This run uses the IHP SG13G2 PDK with a modified .lib file. The gates' delay, capacitance and power values were changed, so the results differ from those of the original IHP SG13G2. The other PDK files (.lef, .gds, wire RC) are unchanged.

[src/rtl/counter_sweep_ctrl_if.sv]
// Request/status bundle for counter_sweep_ctrl: master drives the sweep request, slave reports progress.
// Purely combinational wiring; no flow control beyond the busy/done status.
interface counter_sweep_ctrl_if #(
  parameter int W = 8
);
  logic         start;
  logic         abort;
  logic [W-1:0] lo;
  logic [W-1:0] hi;
  logic [7:0]   n_sweeps;
  logic         pingpong;
  logic         busy;
  logic         done;
  logic         err;
  logic         dir;
  logic [W-1:0] c_out;
  logic [7:0]   sweep_cnt;

  modport master (
    output start, abort, lo, hi, n_sweeps, pingpong,
    input  busy, done, err, dir, c_out, sweep_cnt
  );

  modport slave (
    input  start, abort, lo, hi, n_sweeps, pingpong,
    output busy, done, err, dir, c_out, sweep_cnt
  );
endinterface

[src/rtl/counter_sweep_ctrl.sv]
// Bounded up/down counter sweep sequencer; registered outputs, first value one cycle after start, start ignored while busy.
// Optional endpoint dwell enabled by defining SWEEP_DWELL_EN (length set by DWELL).
module counter_sweep_ctrl #(
  parameter int W     = 8,
  parameter int DWELL = 4
) (
  input logic                  i_clk,
  input logic                  i_resetn,
  counter_sweep_ctrl_if.slave  bus
);

  if (DWELL < 1) begin : g_bad_dwell
    $error("counter_sweep_ctrl: DWELL must be >= 1");
  end

  typedef enum logic [2:0] {
    S_IDLE,
    S_UP,
    S_DOWN,
`ifdef SWEEP_DWELL_EN
    S_DWELL,
`endif
    S_DONE
  } state_t;

  state_t       r_state, w_state_nxt;
  logic [W-1:0] r_c, w_c_nxt;
  logic         r_dir, w_dir_nxt;
  logic [7:0]   r_sweep, w_sweep_nxt;
  logic [W-1:0] r_lo, w_lo_nxt;
  logic [W-1:0] r_hi, w_hi_nxt;
  logic [7:0]   r_n, w_n_nxt;
  logic         r_pp, w_pp_nxt;
  logic         r_busy, r_done, r_err, w_err_nxt;

`ifdef SWEEP_DWELL_EN
  localparam int DW_W = (DWELL > 1) ? $clog2(DWELL) : 1;
  logic [DW_W-1:0] r_dw, w_dw_nxt;
`endif

  logic [7:0]   w_sweep_inc;
  logic         w_last;
  logic         w_same;
  // Step taken after a completed up-sweep / down-sweep (wrap or reversal)
  state_t       w_up_state, w_dn_state;
  logic [W-1:0] w_up_c, w_dn_c;
  logic         w_up_dir;

  assign w_sweep_inc = r_sweep + 8'd1;
  assign w_last      = (w_sweep_inc == r_n);
  assign w_same      = (r_lo == r_hi);

  always_comb begin
    w_up_state = S_UP;
    w_up_c     = r_lo;
    w_up_dir   = 1'b1;
    if (r_pp) begin
      w_up_state = S_DOWN;
      w_up_c     = w_same ? r_hi : r_hi - W'(1);
      w_up_dir   = 1'b0;
    end
    w_dn_state = S_UP;
    w_dn_c     = w_same ? r_lo : r_lo + W'(1);
  end

  always_comb begin
    w_state_nxt = r_state;
    w_c_nxt     = r_c;
    w_dir_nxt   = r_dir;
    w_sweep_nxt = r_sweep;
    w_lo_nxt    = r_lo;
    w_hi_nxt    = r_hi;
    w_n_nxt     = r_n;
    w_pp_nxt    = r_pp;
    w_err_nxt   = 1'b0;
`ifdef SWEEP_DWELL_EN
    w_dw_nxt    = r_dw;
`endif
    case (r_state)
      S_IDLE: begin
        if (bus.start) begin
          if ((bus.lo > bus.hi) || (bus.n_sweeps == 8'd0)) begin
            w_state_nxt = S_DONE;
            w_err_nxt   = 1'b1;
          end else begin
            w_lo_nxt    = bus.lo;
            w_hi_nxt    = bus.hi;
            w_n_nxt     = bus.n_sweeps;
            w_pp_nxt    = bus.pingpong;
            w_sweep_nxt = 8'd0;
            w_c_nxt     = bus.lo;
            w_dir_nxt   = 1'b1;
            w_state_nxt = S_UP;
          end
        end
      end
      S_UP: begin
        if (bus.abort) begin
          w_state_nxt = S_DONE;
        end else if (r_c != r_hi) begin
          w_c_nxt = r_c + W'(1);
        end else begin
          w_sweep_nxt = w_sweep_inc;
          if (w_last) begin
            w_state_nxt = S_DONE;
          end else begin
`ifdef SWEEP_DWELL_EN
            w_state_nxt = S_DWELL;
            w_dw_nxt    = DW_W'(DWELL - 1);
`else
            w_state_nxt = w_up_state;
            w_c_nxt     = w_up_c;
            w_dir_nxt   = w_up_dir;
`endif
          end
        end
      end
      S_DOWN: begin
        if (bus.abort) begin
          w_state_nxt = S_DONE;
        end else if (r_c != r_lo) begin
          w_c_nxt = r_c - W'(1);
        end else begin
          w_sweep_nxt = w_sweep_inc;
          if (w_last) begin
            w_state_nxt = S_DONE;
          end else begin
`ifdef SWEEP_DWELL_EN
            w_state_nxt = S_DWELL;
            w_dw_nxt    = DW_W'(DWELL - 1);
`else
            w_state_nxt = w_dn_state;
            w_c_nxt     = w_dn_c;
            w_dir_nxt   = 1'b1;
`endif
          end
        end
      end
`ifdef SWEEP_DWELL_EN
      // dir is untouched while dwelling, so it records which endpoint we sit on
      S_DWELL: begin
        if (bus.abort) begin
          w_state_nxt = S_DONE;
        end else if (r_dw != '0) begin
          w_dw_nxt = r_dw - DW_W'(1);
        end else if (r_dir) begin
          w_state_nxt = w_up_state;
          w_c_nxt     = w_up_c;
          w_dir_nxt   = w_up_dir;
        end else begin
          w_state_nxt = w_dn_state;
          w_c_nxt     = w_dn_c;
          w_dir_nxt   = 1'b1;
        end
      end
`endif
      S_DONE:  w_state_nxt = S_IDLE;
      default: w_state_nxt = S_IDLE;
    endcase
  end

  always_ff @(posedge i_clk) begin
    if (!i_resetn) begin
      r_state <= S_IDLE;
      r_c     <= '0;
      r_dir   <= 1'b0;
      r_sweep <= 8'd0;
      r_lo    <= '0;
      r_hi    <= '0;
      r_n     <= 8'd0;
      r_pp    <= 1'b0;
      r_busy  <= 1'b0;
      r_done  <= 1'b0;
      r_err   <= 1'b0;
`ifdef SWEEP_DWELL_EN
      r_dw    <= '0;
`endif
    end else begin
      r_state <= w_state_nxt;
      r_c     <= w_c_nxt;
      r_dir   <= w_dir_nxt;
      r_sweep <= w_sweep_nxt;
      r_lo    <= w_lo_nxt;
      r_hi    <= w_hi_nxt;
      r_n     <= w_n_nxt;
      r_pp    <= w_pp_nxt;
      r_busy  <= (w_state_nxt == S_UP) || (w_state_nxt == S_DOWN)
`ifdef SWEEP_DWELL_EN
                 || (w_state_nxt == S_DWELL)
`endif
                 ;
      r_done  <= (w_state_nxt == S_DONE);
      r_err   <= w_err_nxt;
`ifdef SWEEP_DWELL_EN
      r_dw    <= w_dw_nxt;
`endif
    end
  end

  assign bus.busy      = r_busy;
  assign bus.done      = r_done;
  assign bus.err       = r_err;
  assign bus.dir       = r_dir;
  assign bus.c_out     = r_c;
  assign bus.sweep_cnt = r_sweep;

endmodule
[src/flat_wrapper.sv]
// flat-port wrapper written by rule: the top's interface ports become plain ports
module counter_sweep_ctrl_flat 
#(
  parameter int W     = 8,
  parameter int DWELL = 4
)
  (i_clk, i_resetn, bus_start, bus_abort, bus_lo, bus_hi, bus_n_sweeps, bus_pingpong, bus_busy, bus_done, bus_err, bus_dir, bus_c_out, bus_sweep_cnt);
  counter_sweep_ctrl_if #(.W(W)) bus_i ();
  input logic i_clk;
  input logic i_resetn;
  input wire logic [$bits(bus_i.start)-1:0] bus_start;
  input wire logic [$bits(bus_i.abort)-1:0] bus_abort;
  input wire logic [$bits(bus_i.lo)-1:0] bus_lo;
  input wire logic [$bits(bus_i.hi)-1:0] bus_hi;
  input wire logic [$bits(bus_i.n_sweeps)-1:0] bus_n_sweeps;
  input wire logic [$bits(bus_i.pingpong)-1:0] bus_pingpong;
  output wire logic [$bits(bus_i.busy)-1:0] bus_busy;
  output wire logic [$bits(bus_i.done)-1:0] bus_done;
  output wire logic [$bits(bus_i.err)-1:0] bus_err;
  output wire logic [$bits(bus_i.dir)-1:0] bus_dir;
  output wire logic [$bits(bus_i.c_out)-1:0] bus_c_out;
  output wire logic [$bits(bus_i.sweep_cnt)-1:0] bus_sweep_cnt;
  assign bus_i.start = bus_start;
  assign bus_i.abort = bus_abort;
  assign bus_i.lo = bus_lo;
  assign bus_i.hi = bus_hi;
  assign bus_i.n_sweeps = bus_n_sweeps;
  assign bus_i.pingpong = bus_pingpong;
  assign bus_busy = bus_i.busy;
  assign bus_done = bus_i.done;
  assign bus_err = bus_i.err;
  assign bus_dir = bus_i.dir;
  assign bus_c_out = bus_i.c_out;
  assign bus_sweep_cnt = bus_i.sweep_cnt;
  counter_sweep_ctrl #(.W(W), .DWELL(DWELL)) u_core (.i_clk(i_clk), .i_resetn(i_resetn), .bus(bus_i));
endmodule
[config.mk]
export PLATFORM = ihp-sg13g2
export DESIGN_NAME = counter_sweep_ctrl_flat
export DESIGN_NICKNAME = d
export VERILOG_FILES = /design/src/rtl/counter_sweep_ctrl_if.sv /design/src/rtl/counter_sweep_ctrl.sv /design/src/flat_wrapper.sv
export SDC_FILE = /design/constraint.sdc
export NUM_CORES = 1
export LEC_CHECK = 0
export ABC_AREA = 1
export BUFFER_PORTS_ARGS = -buffer_cell sg13g2_buf_2
export CAP_MARGIN = 20
export CELL_PAD_IN_SITES_DETAIL_PLACEMENT = 0
export CELL_PAD_IN_SITES_GLOBAL_PLACEMENT = 1
export CORE_UTILIZATION = 30
export DETAILED_ROUTE_END_ITERATION = 12
export GPL_ROUTABILITY_DRIVEN = 0
export LIB_FILES = /design/modified/sg13g2_stdcell_typ_1p20V_25C.lib
export PLACE_DENSITY = 0.64
export SLEW_MARGIN = 20
export SYNTH_ARGS = -nofsm -noshare
export SYNTH_HDL_FRONTEND = slang
export SYNTH_SLANG_ARGS = --single-unit
[constraint.sdc]
create_clock -name i_clk -period 2.5 [get_ports i_clk]
set_input_delay 0.125 -clock i_clk [delete_from_list [all_inputs] [get_ports i_clk]]
set_output_delay 0.125 -clock i_clk [all_outputs]
set_load 0.1 [all_outputs]
[ihp-sg13g2_excerpts/config.mk]
# Excerpt of ihp-sg13g2/config.mk
# A value set with ?= is a default, which the design's own settings replace.
export DONT_USE_CELLS += \
sg13g2_lgcp_1 \
sg13g2_sighold \
sg13g2_slgcp_1 \
sg13g2_dfrbp_2
export CORE_MARGIN ?= 17.5
export PLACE_DENSITY ?= 0.65
export MIN_ROUTING_LAYER    ?= Metal2
export MAX_ROUTING_LAYER    ?= Metal5
[ihp-sg13g2_excerpts/tech.lef]
# Excerpt of ihp-sg13g2/lef/sg13g2_tech.lef
LAYER Metal1
  TYPE ROUTING ;
  DIRECTION HORIZONTAL ;
  PITCH 0.42 ;
  WIDTH 0.16 ;
END Metal1
LAYER Metal2
  TYPE ROUTING ;
  DIRECTION VERTICAL ;
  PITCH 0.48 ;
  WIDTH 0.20 ;
END Metal2
LAYER Metal3
  TYPE ROUTING ;
  DIRECTION HORIZONTAL ;
  PITCH 0.42 ;
  WIDTH 0.20 ;
END Metal3
LAYER Metal4
  TYPE ROUTING ;
  DIRECTION VERTICAL ;
  PITCH 0.48 ;
  WIDTH 0.20 ;
END Metal4
LAYER Metal5
  TYPE ROUTING ;
  DIRECTION HORIZONTAL ;
  PITCH 0.42 ;
  WIDTH 0.20 ;
END Metal5
# Excerpt of ihp-sg13g2/lef/sg13g2_stdcell.lef
SITE CoreSite
  CLASS CORE ;
  SIZE 0.48 BY 3.78 ;
END CoreSite
[ihp-sg13g2_excerpts/setRC.tcl]
# Excerpt of ihp-sg13g2/setRC.tcl
# Resistance in kohm and capacitance in pF, per um of wire. Final timing uses extracted values instead.
set_layer_rc -layer Metal2 -resistance 2.53519E-03 -capacitance 1.69121E-04
set_layer_rc -layer Metal3 -resistance 1.54329E-03 -capacitance 1.82832E-04
set_layer_rc -layer Metal4 -resistance 6.31424E-04 -capacitance 1.66454E-04
set_layer_rc -layer Metal5 -resistance 6.84051E-04 -capacitance 8.57431E-05
set_wire_rc -signal -resistance 2.07259E-03 -capacitance 1.73072E-04
set_wire_rc -clock -resistance 2.48603E-03 -capacitance 1.44812E-04
[ihp-sg13g2_excerpts/modified/cells.lib]
/* modified .lib: these are not the original PDK's values */
/* An excerpt, not the whole library; the values are the modified ones that the flow read. Cells:
   for some kinds of gate, the type with the most total area after synthesis (run 1). Some cells of
   the worst setup path after layout (run 1) are included. Some of that path's arcs have their delay
   table, with only the index points near the path's slews and loads. Further tables are examples,
   with their first few index points only. Everything else is left out. */
/* /design/modified/sg13g2_stdcell_typ_1p20V_25C.lib (modified) */
library (sg13g2_stdcell_typ_1p20V_25C) {
  delay_model : table_lookup;
  capacitive_load_unit (1,pf);
  leakage_power_unit : "1pW";
  time_unit : "1ns";
  voltage_unit : "1V";
  nom_voltage : 1.2;
  power_lut_template (POWER_7x7ds1) {
    variable_1 : input_transition_time;
    variable_2 : total_output_net_capacitance;
  }
  lu_table_template (TIMING_DELAY_7x7ds1) {
    variable_1 : input_net_transition;
    variable_2 : total_output_net_capacitance;
  }
  power_lut_template (passive_POWER_7x1ds1) {
    variable_1 : input_transition_time;
  }
  cell (sg13g2_a21oi_1) {
    area : 9.072;
    cell_leakage_power : 97.3055;
    pin (Y) {
      direction : "output";
      function : "!((A1*A2)+B1)";
      timing () {
        related_pin : "A1";
        timing_sense : negative_unate;
        timing_type : combinational;
        cell_rise (TIMING_DELAY_7x7ds1) {
          index_1 ("0.0186, 0.0966");
          index_2 ("0.001, 0.0234");
          values ( \
            "0.0431574, 0.164407", \
            "0.066836, 0.194269" \
          );
        }
      }
    }
    pin (A1) {
      direction : "input";
      capacitance : 0.00262211;
    }
    pin (A2) {
      direction : "input";
      capacitance : 0.00265306;
    }
    pin (B1) {
      direction : "input";
      capacitance : 0.00250411;
    }
  }
  cell (sg13g2_and2_1) {
    area : 9.072;
    cell_leakage_power : 121.097;
    pin (X) {
      direction : "output";
      function : "(A*B)";
    }
    pin (A) {
      direction : "input";
      capacitance : 0.00213575;
    }
    pin (B) {
      direction : "input";
      capacitance : 0.00213034;
    }
  }
  cell (sg13g2_and3_2) {
    area : 12.7008;
    pin (X) {
      direction : "output";
      function : "(A*B*C)";
      timing () {
        related_pin : "A";
        timing_sense : positive_unate;
        timing_type : combinational;
        cell_rise (TIMING_DELAY_7x7ds1) {
          index_1 ("0.0966, 0.174, 0.3294");
          index_2 ("0.001, 0.0468");
          values ( \
            "0.0865447, 0.1392", \
            "0.102748, 0.156326", \
            "0.127508, 0.183298" \
          );
        }
      }
    }
    pin (A) {
      direction : "input";
      capacitance : 0.00214575;
    }
    pin (B) {
      direction : "input";
      capacitance : 0.00212013;
    }
    pin (C) {
      direction : "input";
      capacitance : 0.00212339;
    }
  }
  cell (sg13g2_buf_1) {
    area : 7.2576;
    cell_leakage_power : 97.079;
    pin (X) {
      direction : "output";
      function : "A";
      timing () {
        related_pin : "A";
        timing_sense : positive_unate;
        timing_type : combinational;
        cell_rise (TIMING_DELAY_7x7ds1) {
          index_1 ("0.0186, 0.0966, 0.174");
          index_2 ("0.039, 0.0648");
          values ( \
            "0.114402, 0.16619", \
            "0.13887, 0.190577", \
            "0.154327, 0.206121" \
          );
        }
      }
    }
    pin (A) {
      direction : "input";
      capacitance : 0.00187861;
    }
  }
  cell (sg13g2_dfrbpq_1) {
    area : 48.9888;
    cell_leakage_power : 515.621;
    pin (Q) {
      direction : "output";
      function : "IQ";
      timing () {
        related_pin : "CLK";
        timing_sense : non_unate;
        timing_type : rising_edge;
        cell_rise (TIMING_DELAY_7x7ds1) {
          index_1 ("0.0186, 0.0966");
          index_2 ("0.001, 0.0234, 0.039, 0.0648");
          values ( \
            "0.121923, 0.172814, 0.2066, 0.262659", \
            "0.151229, 0.202568, 0.236445, 0.292224" \
          );
        }
      }
    }
    pin (CLK) {
      direction : "input";
      capacitance : 0.00282507;
      internal_power () {
        rise_power (passive_POWER_7x1ds1) {
          index_1 ("0.0186, 0.0966");
          values ( \
            "0.0150236, 0.0144983" \
          );
        }
      }
    }
    pin (D) {
      direction : "input";
      capacitance : 0.00144801;
    }
    pin (RESET_B) {
      direction : "input";
      capacitance : 0.00518839;
    }
    ff (IQ,IQN) {
      clear : "RESET_B'";
      clocked_on : "CLK";
      next_state : "D";
    }
  }
  cell (sg13g2_inv_1) {
    area : 5.4432;
    cell_leakage_power : 105.215;
    pin (Y) {
      direction : "output";
      function : "!(A)";
      timing () {
        related_pin : "A";
        timing_sense : negative_unate;
        timing_type : combinational;
        cell_rise (TIMING_DELAY_7x7ds1) {
          index_1 ("0.0186, 0.0966, 0.174");
          index_2 ("0.001, 0.0234, 0.039");
          values ( \
            "0.0197421, 0.081501, 0.123012", \
            "0.0382401, 0.122284, 0.165448", \
            "0.0474809, 0.154589, 0.202788" \
          );
        }
      }
    }
    pin (A) {
      direction : "input";
      capacitance : 0.00246601;
    }
  }
  cell (sg13g2_nand2_1) {
    area : 7.2576;
    cell_leakage_power : 135.68;
    pin (Y) {
      direction : "output";
      function : "!(A*B)";
    }
    pin (A) {
      direction : "input";
      capacitance : 0.00285707;
    }
    pin (B) {
      direction : "input";
      capacitance : 0.00294834;
    }
  }
  cell (sg13g2_nand2_2) {
    area : 10.8864;
    pin (Y) {
      direction : "output";
      function : "!(A*B)";
      timing () {
        related_pin : "A";
        timing_sense : negative_unate;
        timing_type : combinational;
        cell_fall (TIMING_DELAY_7x7ds1) {
          index_1 ("0.0966, 0.174, 0.3294");
          index_2 ("0.001, 0.0468");
          values ( \
            "0.0481776, 0.168186", \
            "0.0598548, 0.203785", \
            "0.0755721, 0.259793" \
          );
        }
      }
    }
    pin (A) {
      direction : "input";
      capacitance : 0.0055357;
    }
    pin (B) {
      direction : "input";
      capacitance : 0.005656;
    }
  }
  cell (sg13g2_nor2_1) {
    area : 7.2576;
    cell_leakage_power : 132.678;
    pin (Y) {
      direction : "output";
      function : "!(A+B)";
      internal_power () {
        related_pin : "B";
        rise_power (POWER_7x7ds1) {
          index_1 ("0.0186, 0.0966");
          index_2 ("0.001, 0.0234");
          values ( \
            "0.00167468, 0.00198792", \
            "0.00161214, 0.00179802" \
          );
        }
      }
    }
    pin (A) {
      direction : "input";
      capacitance : 0.0035576;
    }
    pin (B) {
      direction : "input";
      capacitance : 0.0034153;
    }
  }
  cell (sg13g2_nor3_2) {
    area : 16.3296;
    pin (Y) {
      direction : "output";
      function : "!(A+B+C)";
      timing () {
        related_pin : "B";
        timing_sense : negative_unate;
        timing_type : combinational;
        cell_fall (TIMING_DELAY_7x7ds1) {
          index_1 ("0.0186, 0.0966, 0.174");
          index_2 ("0.001, 0.0468");
          values ( \
            "0.0168975, 0.0513746", \
            "0.0344581, 0.0818408", \
            "0.0442628, 0.105102" \
          );
        }
      }
    }
    pin (A) {
      direction : "input";
      capacitance : 0.00673884;
    }
    pin (B) {
      direction : "input";
      capacitance : 0.00672961;
    }
    pin (C) {
      direction : "input";
      capacitance : 0.00651906;
    }
  }
  cell (sg13g2_o21ai_1) {
    area : 9.072;
    cell_leakage_power : 129.173;
    pin (Y) {
      direction : "output";
      function : "!((A1+A2)*B1)";
      timing () {
        related_pin : "A1";
        timing_sense : negative_unate;
        timing_type : combinational;
        cell_rise (TIMING_DELAY_7x7ds1) {
          index_1 ("0.0186, 0.0966, 0.174");
          index_2 ("0.001, 0.0234, 0.039");
          values ( \
            "0.0414417, 0.138649, 0.20521", \
            "0.0591159, 0.15874, 0.225477", \
            "0.0706081, 0.175934, 0.242915" \
          );
        }
      }
      internal_power () {
        related_pin : "B1";
        rise_power (POWER_7x7ds1) {
          index_1 ("0.0186, 0.0966, 0.174");
          index_2 ("0.001, 0.0234, 0.039");
          values ( \
            "0.00163983, 0.00213711, 0.00212973", \
            "0.00149133, 0.00190857, 0.0019463", \
            "0.0016349, 0.0017685, 0.00190053" \
          );
        }
      }
    }
    pin (A1) {
      direction : "input";
      capacitance : 0.0030344;
    }
    pin (A2) {
      direction : "input";
      capacitance : 0.00300654;
    }
    pin (B1) {
      direction : "input";
      capacitance : 0.00288867;
    }
  }
  cell (sg13g2_tiehi) {
    area : 7.2576;
    cell_leakage_power : 52.2595;
    pin (L_HI) {
      direction : "output";
      function : "1";
    }
  }
  cell (sg13g2_xnor2_1) {
    area : 14.5152;
    pin (Y) {
      direction : "output";
      function : "!(A^B)";
      timing () {
        related_pin : "B";
        timing_sense : non_unate;
        timing_type : combinational;
        cell_rise (TIMING_DELAY_7x7ds1) {
          index_1 ("0.0186, 0.0966");
          index_2 ("0.001, 0.0234, 0.039");
          values ( \
            "0.0344122, 0.131553, 0.19727", \
            "0.0550705, 0.157843, 0.223771" \
          );
        }
      }
    }
    pin (A) {
      direction : "input";
      capacitance : 0.004385;
    }
    pin (B) {
      direction : "input";
      capacitance : 0.00396888;
    }
  }
  cell (sg13g2_xor2_1) {
    area : 14.5152;
    cell_leakage_power : 158.943;
    pin (X) {
      direction : "output";
      function : "(A^B)";
    }
    pin (A) {
      direction : "input";
      capacitance : 0.00448131;
    }
    pin (B) {
      direction : "input";
      capacitance : 0.00400578;
    }
  }
}
(results with the modified .lib)
# Cells and area after synthesis (run 1), for the excerpt's cell types
# synth_cells_by_type
lib_cell,count,area_um2
dfrbpq_1,47,2302.5
o21ai_1,78,707.6
nor2_1,79,573.4
xor2_1,26,377.4
a21oi_1,41,372.0
inv_1,60,326.6
xnor2_1,21,304.8
nand2_1,20,145.2
buf_1,18,130.6
and2_1,9,81.6
nor3_2,2,32.7
nand2_2,2,21.8
and3_2,1,12.7
tiehi,1,7.3
other types (15),102,1075.8
total,507,6471.8

# Slew, load and delay along the final worst setup path (run 1)
# Extracted parasitics: loads include the wires, and delays are computed at the effective capacitance, not at the whole load.
# layout_path_start
path_kind,register to register
launch_clock_arrival_ns,0.1160
# layout_path_arcs
lib_cell,pins,edges,input_wire_delay_ns,input_slew_ns,output_load_pF,cell_delay_ns,out_arrival_ns
dfrbpq_1,CLK->Q,rise->rise,0.0000,0.0209,0.0312,0.1904,0.3064
nand2_2,A->Y,rise->fall,0.0003,0.1031,0.0151,0.0866,0.3934
nor3_2,C->Y,fall->rise,0.0000,0.0667,0.0189,0.0928,0.4863
and3_2,A->X,rise->rise,0.0002,0.0987,0.0146,0.1026,0.5891
nand2_1,A->Y,rise->fall,0.0001,0.0325,0.0048,0.0500,0.6392
xnor2_1,B->Y,fall->rise,0.0000,0.0427,0.0113,0.0862,0.7255
xnor2_1,B->Y,rise->rise,0.0001,0.0879,0.0223,0.1495,0.8751
nor3_2,B->Y,rise->fall,0.0004,0.1529,0.0140,0.0578,0.9333
nor2_2,B->Y,fall->rise,0.0001,0.0369,0.0172,0.0568,0.9902
buf_1,A->X,rise->rise,0.0001,0.0594,0.0646,0.1778,1.1681
nand2_2,A->Y,rise->fall,0.0015,0.1921,0.0096,0.0894,1.2590
nor2_2,B->Y,fall->rise,0.0001,0.0655,0.0049,0.0369,1.2960
nor2_1,B->Y,rise->fall,0.0000,0.0299,0.0022,0.0181,1.3142
# layout_path_end
arrival_time_ns,1.3142
required_time_ns,2.5314
setup_slack_ns,1.2172

(results with the modified .lib)
==> run metrics, run 1 <==
Buffers on Ports=48; CP max FO=8; post-synthesis simple-gate area fraction=0.257; post-synthesis sequential area ratio=0.356; post-CTS setup buffer count=0; initial DRC count=194; slowest library cell on the worst path=dfrbpq_1; final hold viol count=0; first-pass GRT wire length=around 22 mm; largest net degree at the start of global routing=9; vias in the first global route=3424; grt peak-use layer=Metal2; # IOs=49; crit share post-route=0.513; Core ar.=21000 sq um; capturing point of the worst reg2reg path=u_core.bus.c_out[6]; crit-path cells=nand2_2 > nor3_2 > and3_2 > nand2_1 > xnor2_1 > xnor2_1 > nor3_2 > nor2_2 > buf_1 > nand2_2 > nor2_2 > nor2_1; delay of the slowest critical-path stage=between 0.15 and 0.2 ns; VDD IR max=4800 uV; std cell rows=38; non-filler cells, final=roughly 600; grt Metal2 use=0.142; Num CTS Buffers=9; worst setup path startpoint=u_core.bus.sweep_cnt[0]; RSZ-0062 raised after global routing=no; share of layout cells above drive strength 1=0.137; routed via count=between 3000 and 4000; Synth area leaders=dfrbpq_1, o21ai_1, nor2_1; worst slew pin tran=between 0.2 and 0.3 ns; hold_ws=0.142 ns; clock power share=0.118; Final #Nets=about 630; Final setup viols=0; fill count=1464; number of synthesis warnings=1; vias per cell=5.55; DRT antenna net count=0; clock latency on the worst-skew pair=0.12 ns; placed inst area=7070 sq um; top-area cell type share of the netlist area=0.356; Post-Place Cells=587; Slew headroom=0.898; list of most frequent post-synthesis cells=nor2_1, o21ai_1, inv_1; # clock sinks=between 40 and 50; Syn Std Cell Area=between 6000 and 7000 sq um; n_diodes=0; area of the multi-input gates=3480 sq um; GR Util Metal3=0.101; power per cell area=~540 nW/um^2; critical path's top delay family=simple AND/OR/NAND/NOR gates; drt drc=0; switch share=0.375; Area Growth Syn to Fin=12.7%; CTS Buffer Depth=2; Post-synth top flop=dfrbpq_1; Worst Setup End Kind=flop; clock-pin slew on the worst setup and hold paths=0.02 ns; Syn Inst Count=507; Final HPWL DP=roughly 12 mm; Tapcells=0; final setup TNS=0 ns; syn avg cell area=12.8 sq um; max-fanout violation count=0; mux contribution to synthesized area=0; GRT Util Overall=0.0598; CTS tree=done; worst r2r src=u_core.bus.sweep_cnt[0]; Critical Path End=u_core.bus.c_out[6]; Setup WS post-layout=1.22 ns; Arr. time, crit path=~1.3 ns; Cell Int Power=2.48 mW; hold_buf cts=0; Setup Skew=0.00360 ns; critical path required time=2.53 ns; Psw=between 1 and 1.5 mW; total congestion overflow=0; top-count cell post-synth=nor2_1; Period minus WS final=between 1 and 1.5 ns; XOR/XNOR share of the synthesized area=0.105; wirelength, routed=14.2 mm; status=completed; die width=182 microns; combinational share of power=0.395; Yosys reg bits=47; maxcap violations=0; H-tree depth=3; Seq. cell area=between 2000 and 2500 sq um; FF-to-FF path depth=12; Fmax=780 MHz; largest family of logic cells by synthesized area=simple AND/OR/NAND/NOR gates; full die area=~33000 sq um; drt pass-1 iters=4; pre-CTS setup slack=1.16 ns; Pleak=801 nW; fin area=around 7300 sq um; Hold WC Path Type=input port to flop; grt Metal4 use=0; Compound-Gate Fraction of Synth Area=0.175; count of different cell masters after synthesis=29; crit start category=flop; CP Depth=12; Initial Util=0.308; Crit Path Class=flop to flop; height of the die=182 microns; R2R Setup Slk=1.22 ns; initial antenna violation count=0; Flop pwr share=0.488; routed len/inst=23.8 microns; Post-CTS Resized=0; Final Max Tran Viols=0; root buf cell=buf_8; WP buf/inv=1; leading area contributor after synthesis=dfrbpq_1
layout make-up:
cell class,count,area share
Sequential cell,47,0.316
Clock buffer,10,0.0311
Inverter,63,0.0502
Multi-Input combinational cell,362,0.477
Tie cell,47,0.0468
Timing Repair Buffer,68,0.0796
flip-flops by register name, summed over array words and instances (netlist names):
signal                count
u_core.bus.sweep_cnt      8
u_core.r_n                8
u_core.r_hi               8
u_core.bus.done           1
u_core.bus.dir            1
u_core.bus.c_out          8
u_core.r_pp               1
u_core.bus.busy           1
u_core.bus.err            1
u_core.r_lo               8
u_core.r_state            2
per-layer routing:
metal | wire length (microns) | share of wire | vias up
Metal1 | - | - | 1808
Metal2 | 7240 | 0.51 | 1468
Metal3 | 6860 | 0.48 | 32
Metal4 | 97 | 0.0068 | 6
Metal5 | 6 | 0.00042 | -
per-stage QoR:
| step | util | total power, mW |
|---|---|---|
| 2_1_floorplan | - | 3.19 |
| 4_1_cts | 0.347 | 4.00 |
| 3_5_place_dp | 0.336 | 3.52 |
| 3_3_place_gp | 0.336 | 3.51 |
| 5_1_grt | 0.347 | 4.20 |
| 6_report | 0.347 | 3.97 |
power by group through the flow:
| stage | Combinational [mW] | Clock, mW | Sequential, mW |
|---|---|---|---|
| finish | 1.57 | 0.467 | 1.94 |
| floorplan | 0.948 | 0 | 2.25 |
| global placement | 1.57 | 0 | 1.94 |
| CTS | 1.57 | 0.484 | 1.94 |
| detailed placement | 1.57 | 0 | 1.95 |
| global route | 1.72 | 0.511 | 1.97 |
placed cells by master (no fill, tap or decap):
cell	count
a21oi_1	41
a22oi_1	5
and2_1	9
and3_1	6
and3_2	1
buf_1	20
buf_2	48
buf_4	1
buf_8	9
dfrbpq_1	47
inv_1	60
inv_4	2
inv_8	1
nand2_1	20
nand2_2	2
nand2b_1	6
nand3_1	4
nor2_1	79
nor2_2	13
nor2b_1	14
nor2b_2	1
nor3_1	25
nor3_2	2
nor4_1	7
nor4_2	2
o21ai_1	78
tiehi	47
xnor2_1	21
xor2_1	26
logic make-up (layout without fill, tap and decap cells):
group                  count (synthesis)  in the layout
AO/OA/AOI/OAI                        124            124
XOR/XNOR                              47             47
buffers and inverters                 97            141
flip-flops                            47             47
other                                  1             47
AND/OR/NAND/NOR                      191            191
worst min path at each step:
stage / start / endpoint / slack [ns] / depth (start not counted)
after floorplan: i_resetn / u_core.r_state[1] / 0.21 / 2
after global placement: u_core.bus.dir / u_core.bus.dir / 0.22 / 2
after detailed placement: u_core.bus.dir / u_core.bus.dir / 0.22 / 2
after CTS: i_resetn / u_core.bus.sweep_cnt[4] / 0.13 / 2
after global routing: i_resetn / u_core.bus.sweep_cnt[4] / 0.13 / 2
final: i_resetn / u_core.bus.sweep_cnt[4] / 0.14 / 2
(Power assumes the default switching activity.)
==> inputs of run 2 (changes only) <==
PLACE_DENSITY = 0.66   (was 0.64)
clock period = 1.13 ns   (was 2.5 ns; I/O delays follow)
(results with the modified .lib)
==> run metrics, run 2 (same netlist as run 1, synthesis figures left out) <==
status=completed (unchanged); wirelength, routed=14.6 mm (was 14.2 mm); Tapcells=0 (unchanged); initial antenna violation count=0 (unchanged); Slew headroom=0.920 (was 0.898); Flop pwr share=0.460 (was 0.488); Post-Place Cells=627 (was 587); R2R Setup Slk=0.08 ns (was 1.22 ns); Period minus WS final=1.05 ns (was 1.28 ns); drt pass-1 iters=4 (unchanged); Crit Path Class=flop to flop (unchanged); share of layout cells above drive strength 1=0.183 (was 0.137); Final #Nets=674 (was 627); Num CTS Buffers=9 (unchanged); combinational share of power=0.421 (was 0.395); routed via count=3386 (was 3314); root buf cell=buf_8 (unchanged); worst setup path startpoint=u_core.bus.sweep_cnt[1] (was u_core.bus.sweep_cnt[0]); Final setup viols=0 (unchanged); final core occ=0.370 (was 0.347); max-fanout violation count=0 (unchanged); # IOs=49 (unchanged); switch share=0.372 (was 0.375); WP buf/inv=2 (was 1); CTS tree=done (unchanged); CTS Buffer Depth=2 (unchanged); total power=9.28 mW (was 3.97 mW); height of the die=182 microns (unchanged); initial DRC count=122 (was 194); total congestion overflow=0 (unchanged); fill count=1423 (was 1464); maxcap violations=0 (unchanged); clock latency on the worst-skew pair=0.12 ns (about the same); final hold viol count=0 (unchanged); Cell Int Power=5.83 mW (was 2.48 mW); Core ar.=21000 sq um (unchanged); slowest library cell on the worst path=dfrbpq_2 (was dfrbpq_1); Setup Skew=0.00425 ns (was 0.00360 ns); commonest non-fill, non-tap cell in the layout=o21ai_1 (was nor2_1); Hold WC Path Type=input port to flop (unchanged); clock-pin slew on the worst setup and hold paths=0.02 ns (about the same); Initial Util=0.308 (unchanged); # clock sinks=47 (unchanged); Buffers on Ports=48 (unchanged); std cell rows=38 (unchanged); vias in the first global route=3535 (was 3424); placed inst area=7400 sq um (was 7070 sq um); GRT Util Overall=0.0608 (was 0.0598); DRT antenna net count=0 (unchanged); crit-path cells=nand2_2 > nor3_2 > buf_1 > a21oi_1 > nor2_1 > xor2_1 > nor2_1 > o21ai_1 > buf_2 > nor2_2 > nor2b_1 > nor2_2 > nor2_1 > nor2_2 > nor2b_1 (was nand2_2 > nor3_2 > and3_2 > nand2_1 > xnor2_1 > xnor2_1 > nor3_2 > nor2_2 > buf_1 > nand2_2 > nor2_2 > nor2_1); crit share post-route=0.933 (was 0.513); first-pass GRT wire length=22.8 mm (was 22.5 mm); fin area=7790 sq um (was 7300 sq um); VDD IR max=10600 uV (was 4800 uV); die width=182 microns (unchanged); critical path's top delay family=simple AND/OR/NAND/NOR gates (unchanged); full die area=33100 sq um (unchanged); drt drc=0 (unchanged); CP max FO=4 (was 8); Area Growth Syn to Fin=20.3% (was 12.7%); Psw=3.45 mW (was 1.49 mW); crit start category=flop (unchanged); worst slew pin tran=0.200 ns (was 0.256 ns); vias per cell=5.21 (was 5.55); Pleak=784 nW (was 801 nW); H-tree depth=3 (unchanged); Final Max Tran Viols=0 (unchanged); routed len/inst=22.5 microns (was 23.8 microns); Final HPWL DP=12.2 mm (was 11.7 mm); delay of the slowest critical-path stage=0.15 ns (was 0.19 ns); worst r2r src=u_core.bus.sweep_cnt[1] (was u_core.bus.sweep_cnt[0]); hold_sp=bus_n_sweeps[5] (was i_resetn); clock power share=0.119 (was 0.118); commonest cells after routing, fill and taps aside=o21ai_1, nor2_1, buf_1, inv_1, buf_2 (was nor2_1, o21ai_1, inv_1, buf_2); Arr. time, crit path=1.08 ns (was 1.31 ns); critical path required time=1.16 ns (was 2.53 ns); power per cell area=1190 nW/um^2 (was 545 nW/um^2); largest net degree at the start of global routing=9 (unchanged); Worst Setup End Kind=flop (unchanged); n_diodes=0 (unchanged); non-filler cells, final=650 (was 597); Fmax=948 MHz (was 780 MHz)
## run 2: stage by stage
step | setup slack (ns) | setup TNS [ns] | hold slack [ns]
6_report | 0.0757 | 0 | 0.0758
3_3_place_gp | 0.0389 | 0 | 0.191
2_1_floorplan | -0.0667 | -0.463 | 0.140
5_1_grt | -0.0112 | -0.0220 | 0.0688
4_1_cts | 0.0163 | 0 | 0.0662
3_5_place_dp | 0.0207 | 0 | 0.195
## run 2: cell type report
class / instances / area (sq um) / share of cell area
clock buffers: 16 / 270 / 0.0347
inverters: 63 / 367 / 0.0471
multi-input cells: 362 / 3540 / 0.454
flip-flops and latches: 47 / 2330 / 0.299
tie cells: 47 / 341 / 0.0438
repair buffers: 115 / 943 / 0.121
## run 2: power groups by stage
stage                     registers, mW  clock network [mW]  logic [mW]
after floorplan                    5.02                   0        2.10
after global placement             4.29                   0        3.79
after detailed placement           4.30                   0        3.80
after CTS                          4.28                1.14        3.82
after global routing               4.33                1.20        4.31
final                              4.27                1.11        3.91
## run 2: worst paths after layout
| check | end | depth (start not counted) |
|---|---|---|
| worst max-delay path | u_core.bus.done | 15 |
| worst min register to register | u_core.bus.dir | 2 |
| worst max register to register | u_core.bus.done | 15 |
| worst min-delay path | u_core.r_n[5] | 3 |
## run 2: worst register-to-register path: stages (launching register included)
cell,delay [ns]
dfrbpq_2,0.15
nand2_2,0.07
nor3_2,0.10
buf_1,0.07
a21oi_1,0.05
nor2_1,0.07
xor2_1,0.08
nor2_1,0.03
o21ai_1,0.04
buf_2,0.09
nor2_2,0.03
nor2b_1,0.05
nor2_2,0.03
nor2_1,0.05
nor2_2,0.02
nor2b_1,0.04
## run 2: per-layer routing
layer / up-vias / track usage / routed length, microns
Metal3: 37 / 0.107 / 7070
Metal1: 1906 / - / -
Metal5: - / 0 / 0
Metal4: 0 / 0.00122 / 257
Metal2: 1443 / 0.138 / 7300
## run 2: repair_timing
action,CTS,global route
setup endpoints to repair,0,17
setup buffers,0,7
hold endpoints to repair,0,0
hold buffers,0,0
gates resized for setup,0,16
==> inputs of run 3 (changes only) <==
CORE_MARGIN = 18   (was default)
(results with the modified .lib)
==> run metrics, run 3 (same netlist as run 1, synthesis figures left out) <==
status=completed (unchanged); routed len/inst=22.5 microns (about the same); commonest cells after routing, fill and taps aside=o21ai_1, nor2_1, buf_1, inv_1, buf_2 (unchanged); full die area=33400 sq um (was 33100 sq um); Core ar.=21000 sq um (unchanged); fill count=1427 (was 1423); routed via count=3469 (was 3386); GRT Util Overall=0.0605 (was 0.0608); Final HPWL DP=12.2 mm (about the same); drt drc=0 (unchanged); max-fanout violation count=0 (unchanged); fin area=7780 sq um (was 7790 sq um); Buffers on Ports=48 (unchanged); clock-pin slew on the worst setup and hold paths=0.02 ns (about the same); root buf cell=buf_8 (unchanged); CTS Buffer Depth=2 (unchanged); hold_buf cts=0 (unchanged); wirelength, routed=14.7 mm (was 14.6 mm); worst slew pin tran=0.174 ns (was 0.200 ns); switch share=0.371 (was 0.372); Worst Setup End Kind=flop (unchanged); Final setup viols=0 (unchanged); Setup Skew=0.00295 ns (was 0.00425 ns); std cell rows=38 (unchanged); crit start category=flop (unchanged); Period minus WS final=1.08 ns (was 1.05 ns); Hold WC Path Type=input port to flop (unchanged); pre-CTS setup slack=0.00283 ns (was 0.0207 ns); n_diodes=0 (unchanged); DRT antenna net count=0 (unchanged); Initial Util=0.308 (unchanged); RSZ-0062 raised after global routing=yes; Flop pwr share=0.461 (was 0.460); Setup WS post-layout=0.0546 ns (was 0.0757 ns); CP max FO=8 (was 4); largest net degree at the start of global routing=9 (unchanged); Arr. time, crit path=1.11 ns (was 1.08 ns); initial antenna violation count=0 (unchanged); first-pass GRT wire length=23.0 mm (was 22.8 mm); Slew headroom=0.931 (was 0.920); H-tree depth=3 (unchanged); initial DRC count=102 (was 122); commonest non-fill, non-tap cell in the layout=o21ai_1 (unchanged); Area Growth Syn to Fin=20.2% (was 20.3%); critical path required time=1.16 ns (about the same); Final Max Tran Viols=0 (unchanged); drt pass-1 iters=4 (unchanged); crit share post-route=0.952 (was 0.933); CTS tree=done (unchanged); Psw=3.44 mW (was 3.45 mW); vias in the first global route=3619 (was 3535); Cell Int Power=5.84 mW (was 5.83 mW); # clock sinks=47 (unchanged); VDD IR max=8070 uV (was 10600 uV); power per cell area=1190 nW/um^2 (about the same); # IOs=49 (unchanged); combinational share of power=0.419 (was 0.421); hold_ws=0.0791 ns (was 0.0758 ns); Pleak=784 nW (about the same); Fmax=930 MHz (was 948 MHz); share of layout cells above drive strength 1=0.172 (was 0.183); Num CTS Buffers=9 (unchanged); Tapcells=0 (unchanged); die width=183 microns (was 182 microns); clock latency on the worst-skew pair=0.12 ns (about the same); total congestion overflow=0 (unchanged); Final #Nets=676 (was 674); clock power share=0.120 (was 0.119); vias per cell=5.32 (was 5.21); maxcap violations=0 (unchanged); R2R Setup Slk=0.05 ns (was 0.08 ns); final hold viol count=0 (unchanged); height of the die=183 microns (was 182 microns); placed inst area=7390 sq um (was 7400 sq um); Crit Path Class=flop to flop (unchanged)
==> run 3: cell types whose count changed in the layout (fill, tap and decap cells not counted), moves of 2 or more <==
cell / previous run / this run
buf_1: 61 / 66
buf_2: 60 / 56
dfrbpq_1: 32 / 35
dfrbpq_2: 15 / 12
nor2b_1: 14 / 12
nor2b_2: 1 / 3
nor4_1: 5 / 7
nor4_2: 4 / 2
==> run 3: critical path, cell delays in order, from the launching register on <==
cell and delay (ns):
dfrbpq_2 0.16, nand2_2 0.07, nor3_2 0.10, xnor2_1 0.11
nor2b_1 0.08, o21ai_1 0.04, nor2_1 0.05, o21ai_1 0.04
buf_2 0.06, nor3_2 0.08, nor2_2 0.04, buf_8 0.06
o21ai_1 0.07, nor2_2 0.03
==> run 3: area by class of cell <==
cell class	count	area, sq um	area share
inverter	63	367	0.0471
timing repair buffer	117	967	0.124
clock buffer	16	270	0.0347
sequential	47	2320	0.299
tie	47	341	0.0438
multi-input combinational	362	3510	0.451
==> run 3: what timing repair did <==
action	in CTS	in global routing
pin swaps	1	9
resized for setup	0	11
endpoints found under the setup margin	1	16
endpoints found under the hold margin	0	0
setup buffers	2	10
==> run 3: through the flow <==
step | utilization | std cells | TNS, ns | power, mW
floorplan | - | 553 | -0.463 | 7.12
global placement | 0.351 | 625 | 0 | 8.07
detailed placement | 0.351 | 625 | 0 | 8.08
CTS | 0.365 | 643 | 0 | 9.24
global route | 0.370 | 652 | -0.557 | 9.82
finish | 0.370 | 652 | 0 | 9.28
==> run 3: path summary, 6_finish.rpt <==
| path | start | end | cells past startpoint |
|---|---|---|---|
| worst min-delay path | bus_n_sweeps[2] | u_core.r_n[2] | 3 |
| worst max register to register | u_core.bus.sweep_cnt[0] | u_core.bus.c_out[2] | 13 |
| worst min register to register | u_core.bus.dir | u_core.bus.dir | 2 |
| worst max-delay path | u_core.bus.sweep_cnt[0] | u_core.bus.c_out[2] | 13 |
==> run 3: power groups by stage <==
stage                     sequential, mW  clock (mW)  combinational (mW)
after detailed placement            4.32           0                3.76
after floorplan                     5.02           0                2.10
after global placement              4.31           0                3.76
after CTS                           4.29        1.16                3.79
after global routing                4.34        1.22                4.27
final                               4.28        1.11                3.89
==> run 3: metal layers <==
metal   global-route usage  vias up  routed length (microns)  part of all wire
Metal5                   0        -                        0                 0
Metal4                   0        0                      283             0.019
Metal3               0.109       58                     7230              0.49
Metal2               0.135     1501                     7170              0.49
Metal1                   -     1910                        -                 -
